[config.mk]
export PLATFORM = ihp-sg13g2
export DESIGN_NAME = truth_table_scanner_flat
export DESIGN_NICKNAME = d
export VERILOG_FILES = /design/src/rtl/truth_table_scanner_if.sv /design/src/rtl/truth_table_scanner.sv /design/src/flat_wrapper.sv
export SDC_FILE = /design/constraint.sdc
export NUM_CORES = 1
export LEC_CHECK = 0
export ABC_CLOCK_PERIOD_IN_PS = 1600
export BUFFER_PORTS_ARGS = -buffer_cell sg13g2_buf_4
export CAP_MARGIN = 30
export CORE_UTILIZATION = 55
export CTS_CLUSTER_SIZE = 6
export DETAILED_ROUTE_END_ITERATION = 10
export PLACE_DENSITY = 0.77
export SETUP_SLACK_MARGIN = 0.2
export SYNTH_ARGS = -nofsm -noshare
export SYNTH_HDL_FRONTEND = slang
export SYNTH_SLANG_ARGS = --single-unit
[constraint.sdc]
create_clock -name clk -period 1.6 [get_ports clk]
set_input_delay 0.48 -clock clk [delete_from_list [all_inputs] [get_ports clk]]
set_output_delay 0.48 -clock clk [all_outputs]
set_load 0.05 [all_outputs]
[src/rtl/truth_table_scanner_if.sv]
// ----------------------------------------------------------------------------
// truth_table_scanner_if
//   Bundles the control, breadboard and read-back signals of the truth-table
//   scanner. The scanner itself connects through the slave modport; the host
//   (or testbench) connects through the master modport.
//
//   start    host -> scanner   request a full scan
//   busy     scanner -> host   scan in progress
//   done     scanner -> host   one-cycle completion pulse
//   code     scanner -> board  breadboard input code {w,x,y,z}
//   result   board -> scanner  breadboard outputs {r9..r0}
//   rd_addr  host -> scanner   table read address
//   rd_data  scanner -> host   registered table word
//   cnt_sel  host -> scanner   ones-count select
//   cnt_out  scanner -> host   selected ones-count
// ----------------------------------------------------------------------------
interface truth_table_scanner_if #(
    parameter int N_IN  = 4,
    parameter int N_OUT = 10
);
    logic              start;
    logic              busy;
    logic              done;
    logic [N_IN-1:0]   code;
    logic [N_OUT-1:0]  result;
    logic [N_IN-1:0]   rd_addr;
    logic [N_OUT-1:0]  rd_data;
    logic [3:0]        cnt_sel;
    logic [N_IN:0]     cnt_out;

    modport master (
        output start, result, rd_addr, cnt_sel,
        input  busy, done, code, rd_data, cnt_out
    );

    modport slave (
        input  start, result, rd_addr, cnt_sel,
        output busy, done, code, rd_data, cnt_out
    );
endinterface

[src/rtl/truth_table_scanner.sv]
// ----------------------------------------------------------------------------
// truth_table_scanner
//   Drives a combinational breadboard through every input code, holds each
//   code for SETTLE_CYCLES cycles, then captures the outputs into a result
//   table and accumulates a per-output ones-count. After the scan the table
//   and the counts can be read back through rd_addr/rd_data and
//   cnt_sel/cnt_out.
//
//   clk  in   single clock, rising edge
//   rst  in   synchronous, active-high reset (aborts a scan, no done)
//   bus  slave modport of truth_table_scanner_if (see interface header)
//
//   Per code the scan spends SETTLE_CYCLES cycles in SETTLE and one in
//   CAPTURE, so DONE is entered 2^N_IN*(SETTLE_CYCLES+1) edges after the
//   edge that sampled start. SETTLE_CYCLES must be at least 1.
// ----------------------------------------------------------------------------
module truth_table_scanner #(
    parameter int N_IN          = 4,
    parameter int N_OUT         = 10,
    parameter int SETTLE_CYCLES = 4
) (
    input logic                  clk,
    input logic                  rst,
    truth_table_scanner_if.slave bus
);
    localparam int DEPTH = 2 ** N_IN;
    localparam int CW    = N_IN + 1;
    localparam int SW    = (SETTLE_CYCLES > 1) ? $clog2(SETTLE_CYCLES) : 1;

    localparam logic [N_IN-1:0] LAST_CODE   = '1;
    localparam logic [SW-1:0]   SETTLE_LAST = SW'(SETTLE_CYCLES - 1);

    typedef enum logic [1:0] {
        IDLE    = 2'd0,
        SETTLE  = 2'd1,
        CAPTURE = 2'd2,
        DONE    = 2'd3
    } state_t;

    state_t            state, state_next;
    logic [N_IN-1:0]   code;
    logic [SW-1:0]     settle;
    logic [CW-1:0]     cnt [N_OUT];
    logic [N_OUT-1:0]  tbl [DEPTH];
    logic [N_OUT-1:0]  rd_data;

    // ------------------------------------------------------------------
    // State register
    // ------------------------------------------------------------------
    // NOTE: sequential state uses non-blocking assignments so every flop
    // samples the pre-edge values, independent of process ordering.
    always_ff @(posedge clk) begin
        if (rst) state <= IDLE;
        else     state <= state_next;
    end

    // ------------------------------------------------------------------
    // Next-state logic
    // ------------------------------------------------------------------
    // NOTE: state_next gets a default before the case so no path leaves it
    // unassigned, which would otherwise infer a latch.
    always_comb begin
        state_next = state;
        unique case (state)
            IDLE:    if (bus.start) state_next = SETTLE;
            SETTLE:  if (settle == SETTLE_LAST) state_next = CAPTURE;
            CAPTURE: state_next = (code == LAST_CODE) ? DONE : SETTLE;
            DONE:    state_next = IDLE;
            default: state_next = IDLE;
        endcase
    end

    // ------------------------------------------------------------------
    // Outputs decoded from state
    // ------------------------------------------------------------------
    always_comb begin
        bus.busy = (state == SETTLE) || (state == CAPTURE);
        bus.done = (state == DONE);
    end

    // ------------------------------------------------------------------
    // Datapath: code, settle counter, result table, ones-counters, read port
    // ------------------------------------------------------------------
    always_ff @(posedge clk) begin
        if (rst) begin
            code    <= '0;
            settle  <= '0;
            rd_data <= '0;
            for (int i = 0; i < N_OUT; i++) cnt[i] <= '0;
            // NOTE: the table is a small flop array that must read as zero
            // after reset, so it is cleared here rather than mapped to RAM.
            for (int a = 0; a < DEPTH; a++) tbl[a] <= '0;
        end else begin
            // Read sees the table as of this edge; a same-edge write to the
            // same address shows up one cycle later.
            rd_data <= tbl[bus.rd_addr];

            unique case (state)
                IDLE: begin
                    if (bus.start) begin
                        code   <= '0;
                        settle <= '0;
                        for (int i = 0; i < N_OUT; i++) cnt[i] <= '0;
                    end
                end
                SETTLE: begin
                    settle <= settle + SW'(1);
                end
                CAPTURE: begin
                    tbl[code] <= bus.result;
                    for (int i = 0; i < N_OUT; i++)
                        cnt[i] <= cnt[i] + CW'(bus.result[i]);
                    // The last code is left on the bus after the scan.
                    if (code != LAST_CODE) begin
                        code   <= code + N_IN'(1);
                        settle <= '0;
                    end
                end
                default: ;
            endcase
        end
    end

    // ------------------------------------------------------------------
    // Ones-count select; out-of-range selects read as zero
    // ------------------------------------------------------------------
    always_comb begin
        bus.cnt_out = '0;
        for (int i = 0; i < N_OUT; i++)
            if (bus.cnt_sel == 4'(i)) bus.cnt_out = cnt[i];
    end

    assign bus.code    = code;
    assign bus.rd_data = rd_data;

endmodule
[src/flat_wrapper.sv]
// flat-port wrapper written by rule: the top's interface ports become plain ports
module truth_table_scanner_flat 
#(
    parameter int N_IN          = 4,
    parameter int N_OUT         = 10,
    parameter int SETTLE_CYCLES = 4
)
  (clk, rst, bus_start, bus_result, bus_rd_addr, bus_cnt_sel, bus_busy, bus_done, bus_code, bus_rd_data, bus_cnt_out);
  truth_table_scanner_if #(.N_IN(N_IN), .N_OUT(N_OUT)) bus_i ();
  input logic clk;
  input logic rst;
  input wire logic [$bits(bus_i.start)-1:0] bus_start;
  input wire logic [$bits(bus_i.result)-1:0] bus_result;
  input wire logic [$bits(bus_i.rd_addr)-1:0] bus_rd_addr;
  input wire logic [$bits(bus_i.cnt_sel)-1:0] bus_cnt_sel;
  output wire logic [$bits(bus_i.busy)-1:0] bus_busy;
  output wire logic [$bits(bus_i.done)-1:0] bus_done;
  output wire logic [$bits(bus_i.code)-1:0] bus_code;
  output wire logic [$bits(bus_i.rd_data)-1:0] bus_rd_data;
  output wire logic [$bits(bus_i.cnt_out)-1:0] bus_cnt_out;
  assign bus_i.start = bus_start;
  assign bus_i.result = bus_result;
  assign bus_i.rd_addr = bus_rd_addr;
  assign bus_i.cnt_sel = bus_cnt_sel;
  assign bus_busy = bus_i.busy;
  assign bus_done = bus_i.done;
  assign bus_code = bus_i.code;
  assign bus_rd_data = bus_i.rd_data;
  assign bus_cnt_out = bus_i.cnt_out;
  truth_table_scanner #(.N_IN(N_IN), .N_OUT(N_OUT), .SETTLE_CYCLES(SETTLE_CYCLES)) u_core (.clk(clk), .rst(rst), .bus(bus_i));
endmodule
==> metrics.txt, run 1 <==
pin count of the biggest net entering global routing 9; Max FO, Critical Path 7; Slew headroom 89.7%; commonest non-fill, non-tap cells in the layout tiehi, dfrbpq_1, nand2_1, mux2_1, buf_1; Area Growth Syn to Fin 24.3%; synthesized instance count 1174; Layout Utilization 69.2%; clk sink count 228; Static Leak 940 nW; Worst Tran Pin Value 0.259 ns; GR Overflow Total 0; max cap viols 0; Worst-Skew Late Latency 0.30 ns; sequential fraction of the synthesis area 51.6%; run status finished with violations; Mapped Area 21600 sq um; Tap Count 0; max-fanout violation count 0; Psw 2.25 mW; routability cong. 0.508; vias in the first global route 9312; drt via density 5.83; nets@finish 1587; die area 54400 sq um; worst path required time 1.12 ns; Root Buffer buf_8; CP Capture Type primary output; initial antenna violation count 0; share of layout cells above drive strength 1 12.1%; Die Y 233 um; DRT antenna net count 0; CTS tree done; DR iter-0 viols 485; commonest non-fill, non-tap cell in the layout tiehi; worst hold slack 0.292 ns; synthesis-stage register bit count 228; DRC Markers 0; I/O Buffers 41; # IOs 42; Cell Int Power 12.1 mW; core area 38900 sq um; routed wire length 41.6 mm; routed vias 9127; Bufs on Longest Clock Path 3; Critical Path Source Type input pin; first-pass GRT wire length 64.4 mm; syn avg cell area 18.4 sq um; Final Max Tran Viols 0; starting density of the core 55.6%; num rows 52; Die Wd 233 um; Max VDD drop 8150 uV; unrepaired setup endpoints after global routing yes; Setup violations, final 5; H-tree Lvls 3; switching part of the total power 15.7%; routed len/inst 26.6 um; drt first pass iters 5; combinational share of power 4.7%; violated checks negative setup slack; FMAX 585 MHz; sequential share of power 54.4%; CP arrival 1.23 ns; HPWL after DPL 31.5 mm; post-route worst setup slack -0.109 ns; WS Path Type in2out; cts bufs inserted 47; clock power share 40.9%; Final Skew 0.00547 ns; Power Density 534 nW/um^2; worst min path class reg2reg; crit share post-route 107%; post-synth cell types 35; Tmin final 1.71 ns; CTS clock-pin slew for the worst setup and hold paths 0.02 ns; Final Hold Fails 0; Antenna Diode Count 0; GRT Total Usage 10.1%; Yosys warnings 1
-- power by group through the flow --
| stage | logic [mW] | registers [mW] | clock network, mW |
|---|---|---|---|
| after floorplan | 0.439 | 7.87 | 0 |
| after global placement | 0.629 | 7.86 | 0 |
| after detailed placement | 0.637 | 7.86 | 0 |
| after CTS | 0.652 | 7.80 | 5.89 |
| after global routing | 0.735 | 7.80 | 6.11 |
| final | 0.679 | 7.80 | 5.86 |
-- critical path, cell delays in order --
cell and delay [ns]:
buf_16 0.05, mux2_1 0.16, a22oi_1 0.10, o21ai_1 0.09, and2_1 0.08, or3_2 0.17, buf_8 0.10
-- registers in the layout (all words and copies together) (netlist names) --
register	flops
u_core.state	2
u_core.tbl	160
u_core.cnt	50
u_core.bus.rd_data	10
u_core.settle	2
u_core.bus.code	4
-- metrics by stage --
stage	instances	power, mW	TNS, ns	setup slack (ns)	area, sq um
2_1_floorplan	1401	8.31	-0.145	-0.129	23600
3_3_place_gp	1505	8.49	-0.468	-0.126	24500
3_5_place_dp	1505	8.50	-0.575	-0.126	24500
4_1_cts	1557	14.3	-0.348	-0.125	26700
5_1_grt	1566	14.7	-0.523	-0.133	26900
6_report	1566	14.3	-0.373	-0.109	26900
-- per-layer routing --
metal	GRT usage, %	vias up	wire (um)
Metal2	25.5	4127	21600
Metal4	0.257	0	1830
Metal3	15.6	264	18100
Metal1	-	4736	-
Metal5	0	-	0
-- worst paths after layout --
path                 endpoint  slack [ns]  cells after the start             start
max            bus_cnt_out[3]       -0.11                      7    bus_cnt_sel[0]
min reg2reg  u_core.tbl[7][2]        0.29                      2  u_core.tbl[7][2]
min          u_core.tbl[7][2]        0.29                      2  u_core.tbl[7][2]
max reg2reg  u_core.tbl[9][3]        0.27                      8   u_core.state[1]
-- area by class of cell --
class	count	area, sq um
multi-input cells	830	9440
inverters	8	50.8
fillers	1736	12000
flip-flops and latches	228	11200
clock buffers	49	2030
tie cells	228	1650
repair buffers	223	2540
-- Yosys cell counts (all sizes together) --
library cell | n | area [sq um]
a22oi | 12 | 130
tiehi | 1 | 7.26
xnor2 | 1 | 14.5
nor4 | 1 | 21.8
nand2 | 199 | 1480
xor2 | 51 | 740
nand3b | 2 | 25.4
nor2b | 88 | 809
mux4 | 29 | 1100
or3 | 2 | 25.4
a21oi | 30 | 272
nand3 | 27 | 245
dfrbpq | 228 | 11200
a21o | 1 | 12.7
a221oi | 2 | 29.0
or4 | 1 | 14.5
nor3 | 17 | 169
mux2 | 118 | 2140
and3 | 2 | 25.4
nor2 | 90 | 657
and4 | 1 | 14.5
inv | 8 | 43.5
nand4 | 21 | 229
or2 | 1 | 9.07
and2 | 26 | 236
buf | 107 | 1020
nand2b | 8 | 72.6
o21ai | 100 | 907
-- repair_timing --
item / CTS / global route
gates resized for setup: 15 / 16
hold buffers: 0 / 0
setup buffers: 3 / 9
setup endpoints to repair: 7 / 48
pin swaps: 13 / 16
-- logic make-up after synthesis --
logic type      Yosys count  share of synthesized area, %
simple gates            486                          18.6
compound gates          145                          6.25
mux                     147                          15.0
other cells               1                        0.0336
xor+xnor                 52                          3.49
flops                   228                          51.6
buf+inv                 115                          4.93
No activity file was read; power rests on OpenSTA's default activity.
==> run 2: changes to the inputs <==
ABC_AREA = 1   (was unset)
CAP_MARGIN = unset   (was 30)
==> run 2 against run 1 <==
Effect of this change:
- the flow still finishes with violations (negative setup slack)
- combinational power rose by 12%
- register-to-register slack barely moved
- maximum frequency rose by 1.5%
- worst hold slack worse by 0.0059 ns
- synthesized cell count grew 17%
- flip-flop and latch count stayed put
- total power grew 0.79%
- die area down 3.9%
- area after synthesis down 4.6%
- sequential share of layout area increased by 1.3 points
- critical endpoint unchanged
- largest power group unchanged
==> metrics.txt, run 2 <==
unrepaired setup endpoints after global routing yes; GRT Total Usage 11.0%; Final Max Tran Viols 0; Setup violations, final 5; R2R Path End u_core.tbl[10][5]; Metal3 wire length 17.8 mm; cell with the largest stage delay on the worst path nand4_1; Worst Setup SP bus_cnt_sel[1]; area leader, netlist dfrbpq_1; nets@finish 1795; commonest cells in the netlist nand2_1, dfrbpq_1, o21ai_1; first-pass GRT wire length 68.1 mm; drt first pass iters 4; Tmin final 1.68 ns; Post-Layout Cell Count 1774; CTS tree done; DRT antenna net count 0; die area 52300 sq um; drt via density 5.87; top_reg_cell synth dfrbpq_1; CTS clock-pin slew for the worst setup and hold paths 0.02 ns; H-tree Lvls 3; syn avg cell area 15.0 sq um; placed insts 1713; Root Buffer buf_8; Die Wd 229 um; CP arrival 1.20 ns; Worst Tran Pin Value 0.299 ns; synthesis-stage register bit count 228; Slew headroom 88.1%; routed len/inst 24.4 um; Final Hold Fails 0; max cap viols 0; Area Growth Syn to Fin 26.3%; Final Cell Area 26100 sq um; core area 36500 sq um; CP max stage delay 0.17 ns; Max FO, Critical Path 5; WS Path Type in2out; FF+latch area 11200 sq um; Critical Path Source Type input pin; starting density of the core 56.6%; Antenna Diode Count 0; Placed Area 23700 sq um; worst path required time 1.12 ns; CP Capture Type primary output; Largest Register u_core.tbl; share of layout cells above drive strength 1 15.6%; area of the multi-input gates 8290 sq um; Die Y 229 um; num rows 50; WL Metal2 22.7 mm; pin count of the biggest net entering global routing 9; highest routed layer Metal4; HPWL after DPL 32.9 mm; vias in the first global route 10.2k; Bufs on Longest Clock Path 3; r2r startpoint u_core.state[1]; Power Density 555 nW/um^2; max-fanout violation count 0; DR iter-0 viols 619; FMAX 594 MHz; most common cell in the netlist nand2_1; worst min path class reg2reg; violated checks negative setup slack; Synth top area share 54.1%; cts hold-fix bufs 0; Final Skew 0.00910 ns; cts bufs inserted 47; # IOs 42; Static Leak 814 nW; Worst-Skew Late Latency 0.30 ns; I/O Buffers 41; crit share post-route 105%; cells on worst reg2reg path 11; post-route worst setup slack -0.0827 ns; Yosys warnings 1; Mapped Area 20600 sq um; run status finished with violations; largest cells by area after synthesis dfrbpq_1, nand2_1, o21ai_1; Tap Count 0; routed wire length 43.3 mm; routability cong. 0.489; initial antenna violation count 0; biggest regs u_core.tbl (160), u_core.cnt (50), u_core.bus.rd_data (10); clk sink count 228; Max VDD drop 17100 uV; GR Overflow Total 0; max reg flops 160; routed vias 10.4k; synthesized instance count 1379; number of cells on the worst hold path 2; FILL cells 1678; commonest non-fill, non-tap cells in the layout nand2_1, tiehi, dfrbpq_1, o21ai_1, nand3_1; commonest non-fill, non-tap cell in the layout nand2_1; DRC Markers 0; worst slack at placement -0.112 ns; end of the critical path bus_cnt_out[3]; cell breakdown of the critical path buf_16 -> nand2_2 -> nand2b_2 -> buf_2 -> inv_2 -> a22oi_1 -> nand4_1 -> buf_4; post-synth cell types 24; reg2reg setup slack 0.27 ns; WL Metal4 2.81 mm; sequential fraction of the synthesis area 54.1%
run 2: kinds of logic after synthesis:
group | count (synthesis) | share of synthesized area [%]
and+or+nand+nor | 756 | 30.3
AOI/OAI and AO/OA | 205 | 9.08
other | 1 | 0.0352
DFF | 228 | 54.1
buffers and inverters | 189 | 6.44
run 2: routing by layer:
metal	GRT usage, %	vias up
Metal5	0	-
Metal4	0.502	0
Metal3	16.3	416
Metal2	28.5	4752
Metal1	-	5242
run 2: what timing repair did:
item	CTS	global route
gates resized for setup	24	26
setup buffers	5	7
endpoints found under the hold margin	0	0
setup endpoints to repair	6	79
pin swaps	12	14
run 2: layout make-up:
| class | count | area share (%) |
|---|---|---|
| Timing Repair Buffer | 196 | 8.55 |
| Multi-Input combinational cell | 961 | 31.8 |
| Tie cell | 228 | 6.35 |
| Clock buffer | 49 | 7.78 |
| Sequential cell | 228 | 42.9 |
| Inverter | 112 | 2.67 |
run 2: worst min-delay path by stage:
stage,startpoint,end
global placement,u_core.tbl[8][3],u_core.tbl[8][3]
CTS,u_core.tbl[12][0],u_core.tbl[12][0]
global route,u_core.tbl[0][6],u_core.tbl[0][6]
floorplan,u_core.tbl[10][3],u_core.tbl[10][3]
detailed placement,u_core.tbl[0][4],u_core.tbl[0][4]
finish,u_core.tbl[12][0],u_core.tbl[12][0]
run 2: report_power, final:
| part | switching, mW | internal, mW |
|---|---|---|
| Clock | 1.84 | 4.02 |
| Sequential | 0.0337 | 7.80 |
| Combinational | 0.502 | 0.257 |
run 2: through the flow:
stage	hold slack [ns]	utilization (%)	total power, mW	setup TNS, ns
floorplan	0.265	-	8.31	-0.283
global placement	0.276	64.9	8.59	-0.392
detailed placement	0.281	64.9	8.60	-0.466
CTS	0.289	71.1	14.5	-0.181
global route	0.300	71.5	14.8	-0.607
finish	0.286	71.5	14.5	-0.355
run 2: critical path: cells and delay by family:
family,cells,cell delay (ns)
AND/OR/NAND/NOR,3,0.31
buffers and inverters,4,0.33
AO/OA/AOI/OAI,1,0.08
==> run 3: changes to the inputs <==
ABC_AREA = unset   (was 1)
SETUP_SLACK_MARGIN = 0.1   (was 0.2)
==> run 3 against run 2 <==
Effect of this change:
- the run still ends with negative setup slack unresolved
- critical path depth decreased by 1
- wire length fell by 4.2%
- core utilization fell by 2.8 points
- via count decreased by 13%
- highest routed layer unchanged
- critical endpoint unchanged
- non-clock buffer count rose by 24
- clock-buffer cell count is the same
- die area is 4.1% higher
- final area grew 2.5%
- critical path type unchanged
==> metrics.txt, run 3 (synthesis results as in run 1) <==
Layout Utilization 68.7%; commonest non-fill, non-tap cells in the layout tiehi, dfrbpq_1, nand2_1, buf_1, mux2_1; core area 38900 sq um; unrepaired setup endpoints after global routing yes; FF+latch area 11200 sq um; Final Hold Fails 0; DR iter-0 viols 551; Tmin final 1.71 ns; crit share post-route 107%; clock power share 40.9%; starting density of the core 55.6%; first-pass GRT wire length 64.8 mm; GRT Total Usage 10.1%; routability cong. 0.510; num rows 52; share of layout cells above drive strength 1 11.4%; pin count of the biggest net entering global routing 9; run status finished with violations; Final Cell Area 26700 sq um; Tap Count 0; clk sink count 228; # IOs 42; Worst Tran Pin Value 0.267 ns; sequential share of power 54.5%; Die Wd 233 um; nets@finish 1584; post-route worst setup slack -0.111 ns; Final Skew 0.00948 ns; violated checks negative setup slack; routed wire length 41.5 mm; worst slack at placement -0.138 ns; max-fanout violation count 0; Worst-Skew Late Latency 0.31 ns; worst min path class reg2reg; Static Leak 949 nW; HPWL after DPL 31.5 mm; drt via density 5.79; Die Y 233 um; Critical Path Source Type input pin; max reg flops 160; WS Path Type in2out; Power Density 537 nW/um^2; drt first pass iters 5; Area Growth Syn to Fin 23.5%; die area 54400 sq um; Max FO, Critical Path 7; Setup violations, final 5; routed vias 9051; Cell Int Power 12.1 mW; CP Capture Type primary output; Largest Register u_core.tbl; DRT antenna net count 0; commonest non-fill, non-tap cell in the layout tiehi; Post-Layout Cell Count 1563; Setup TNS -0.422 ns; Slew headroom 89.4%; worst hold slack 0.291 ns; max cap viols 0; Final Max Tran Viols 0; cts bufs inserted 47; total power 14.3 mW; Root Buffer buf_8; DRC Markers 0; switching part of the total power 15.7%; CTS clock-pin slew for the worst setup and hold paths 0.02 ns; biggest regs u_core.tbl (160), u_core.cnt (50), u_core.bus.rd_data (10); vias in the first global route 9324; GR Overflow Total 0; Antenna Diode Count 0; FILL cells 1734; worst path required time 1.12 ns; CP arrival 1.23 ns; placed insts 1511; I/O Buffers 41; FMAX 585 MHz; Bufs on Longest Clock Path 3; area of the multi-input gates 9420 sq um; CTS tree done; Psw 2.26 mW; routed len/inst 26.6 um; H-tree Lvls 3; Placed Area 24500 sq um; initial antenna violation count 0; combinational share of power 4.6%; Max VDD drop 14900 uV
==> run 3: changes by cell type in the layout (fill, tap and decap cells not counted), moves of 13 or more <==
cell	delta
buf_1	+37
buf_2	-13
inv_1	-82
inv_2	-14
mux2_1	+118
mux4_1	+29
nand2_1	-106
nand2_2	-41
nand3_1	-113
nor2_2	-14
nor2b_1	+63
nor3_1	-58
o21ai_1	-67
xor2_1	+51
==> run 3: power groups by stage <==
stage | logic (mW) | registers (mW) | clock network, mW
final | 0.661 | 7.81 | 5.86
after global placement | 0.615 | 7.86 | 0
after CTS | 0.644 | 7.81 | 5.90
after floorplan | 0.439 | 7.87 | 0
after global routing | 0.714 | 7.81 | 6.12
after detailed placement | 0.624 | 7.87 | 0
==> run 3: critical path, stage by stage <==
cell,delay [ns]
buf_16,0.05
mux2_1,0.15
a22oi_1,0.10
o21ai_1,0.08
and2_1,0.08
or3_2,0.18
buf_8,0.10
==> run 3: final timing paths <==
kind / from / end / slack, ns / depth (start not counted)
min: u_core.tbl[5][5] / u_core.tbl[5][5] / 0.29 / 2
min reg2reg: u_core.tbl[5][5] / u_core.tbl[5][5] / 0.29 / 2
max: bus_cnt_sel[0] / bus_cnt_out[3] / -0.11 / 7
max reg2reg: u_core.state[0] / u_core.tbl[5][7] / 0.23 / 7
==> run 3: per-layer routing <==
metal | global-route usage, % | vias to the layer above | routed length [um]
Metal1 | - | 4725 | -
Metal2 | 25.9 | 4119 | 22500
Metal3 | 15.6 | 207 | 17800
Metal4 | 0.112 | 0 | 1210
Metal5 | 0 | - | 0
==> run 3: timing repair <==
action | in CTS | in global routing
resized for setup | 17 | 3
setup buffers | 3 | 0
pin swaps | 15 | 4
endpoints found under the setup margin | 6 | 7
hold buffers | 0 | 0
==> run 3: cell type report <==
cell class                      instances  area share [%]
Clock buffer                           49            7.59
Inverter                                8           0.177
Multi-Input combinational cell        830            35.3
Sequential cell                       228            41.8
Tie cell                              228            6.20
Timing Repair Buffer                  220            8.93
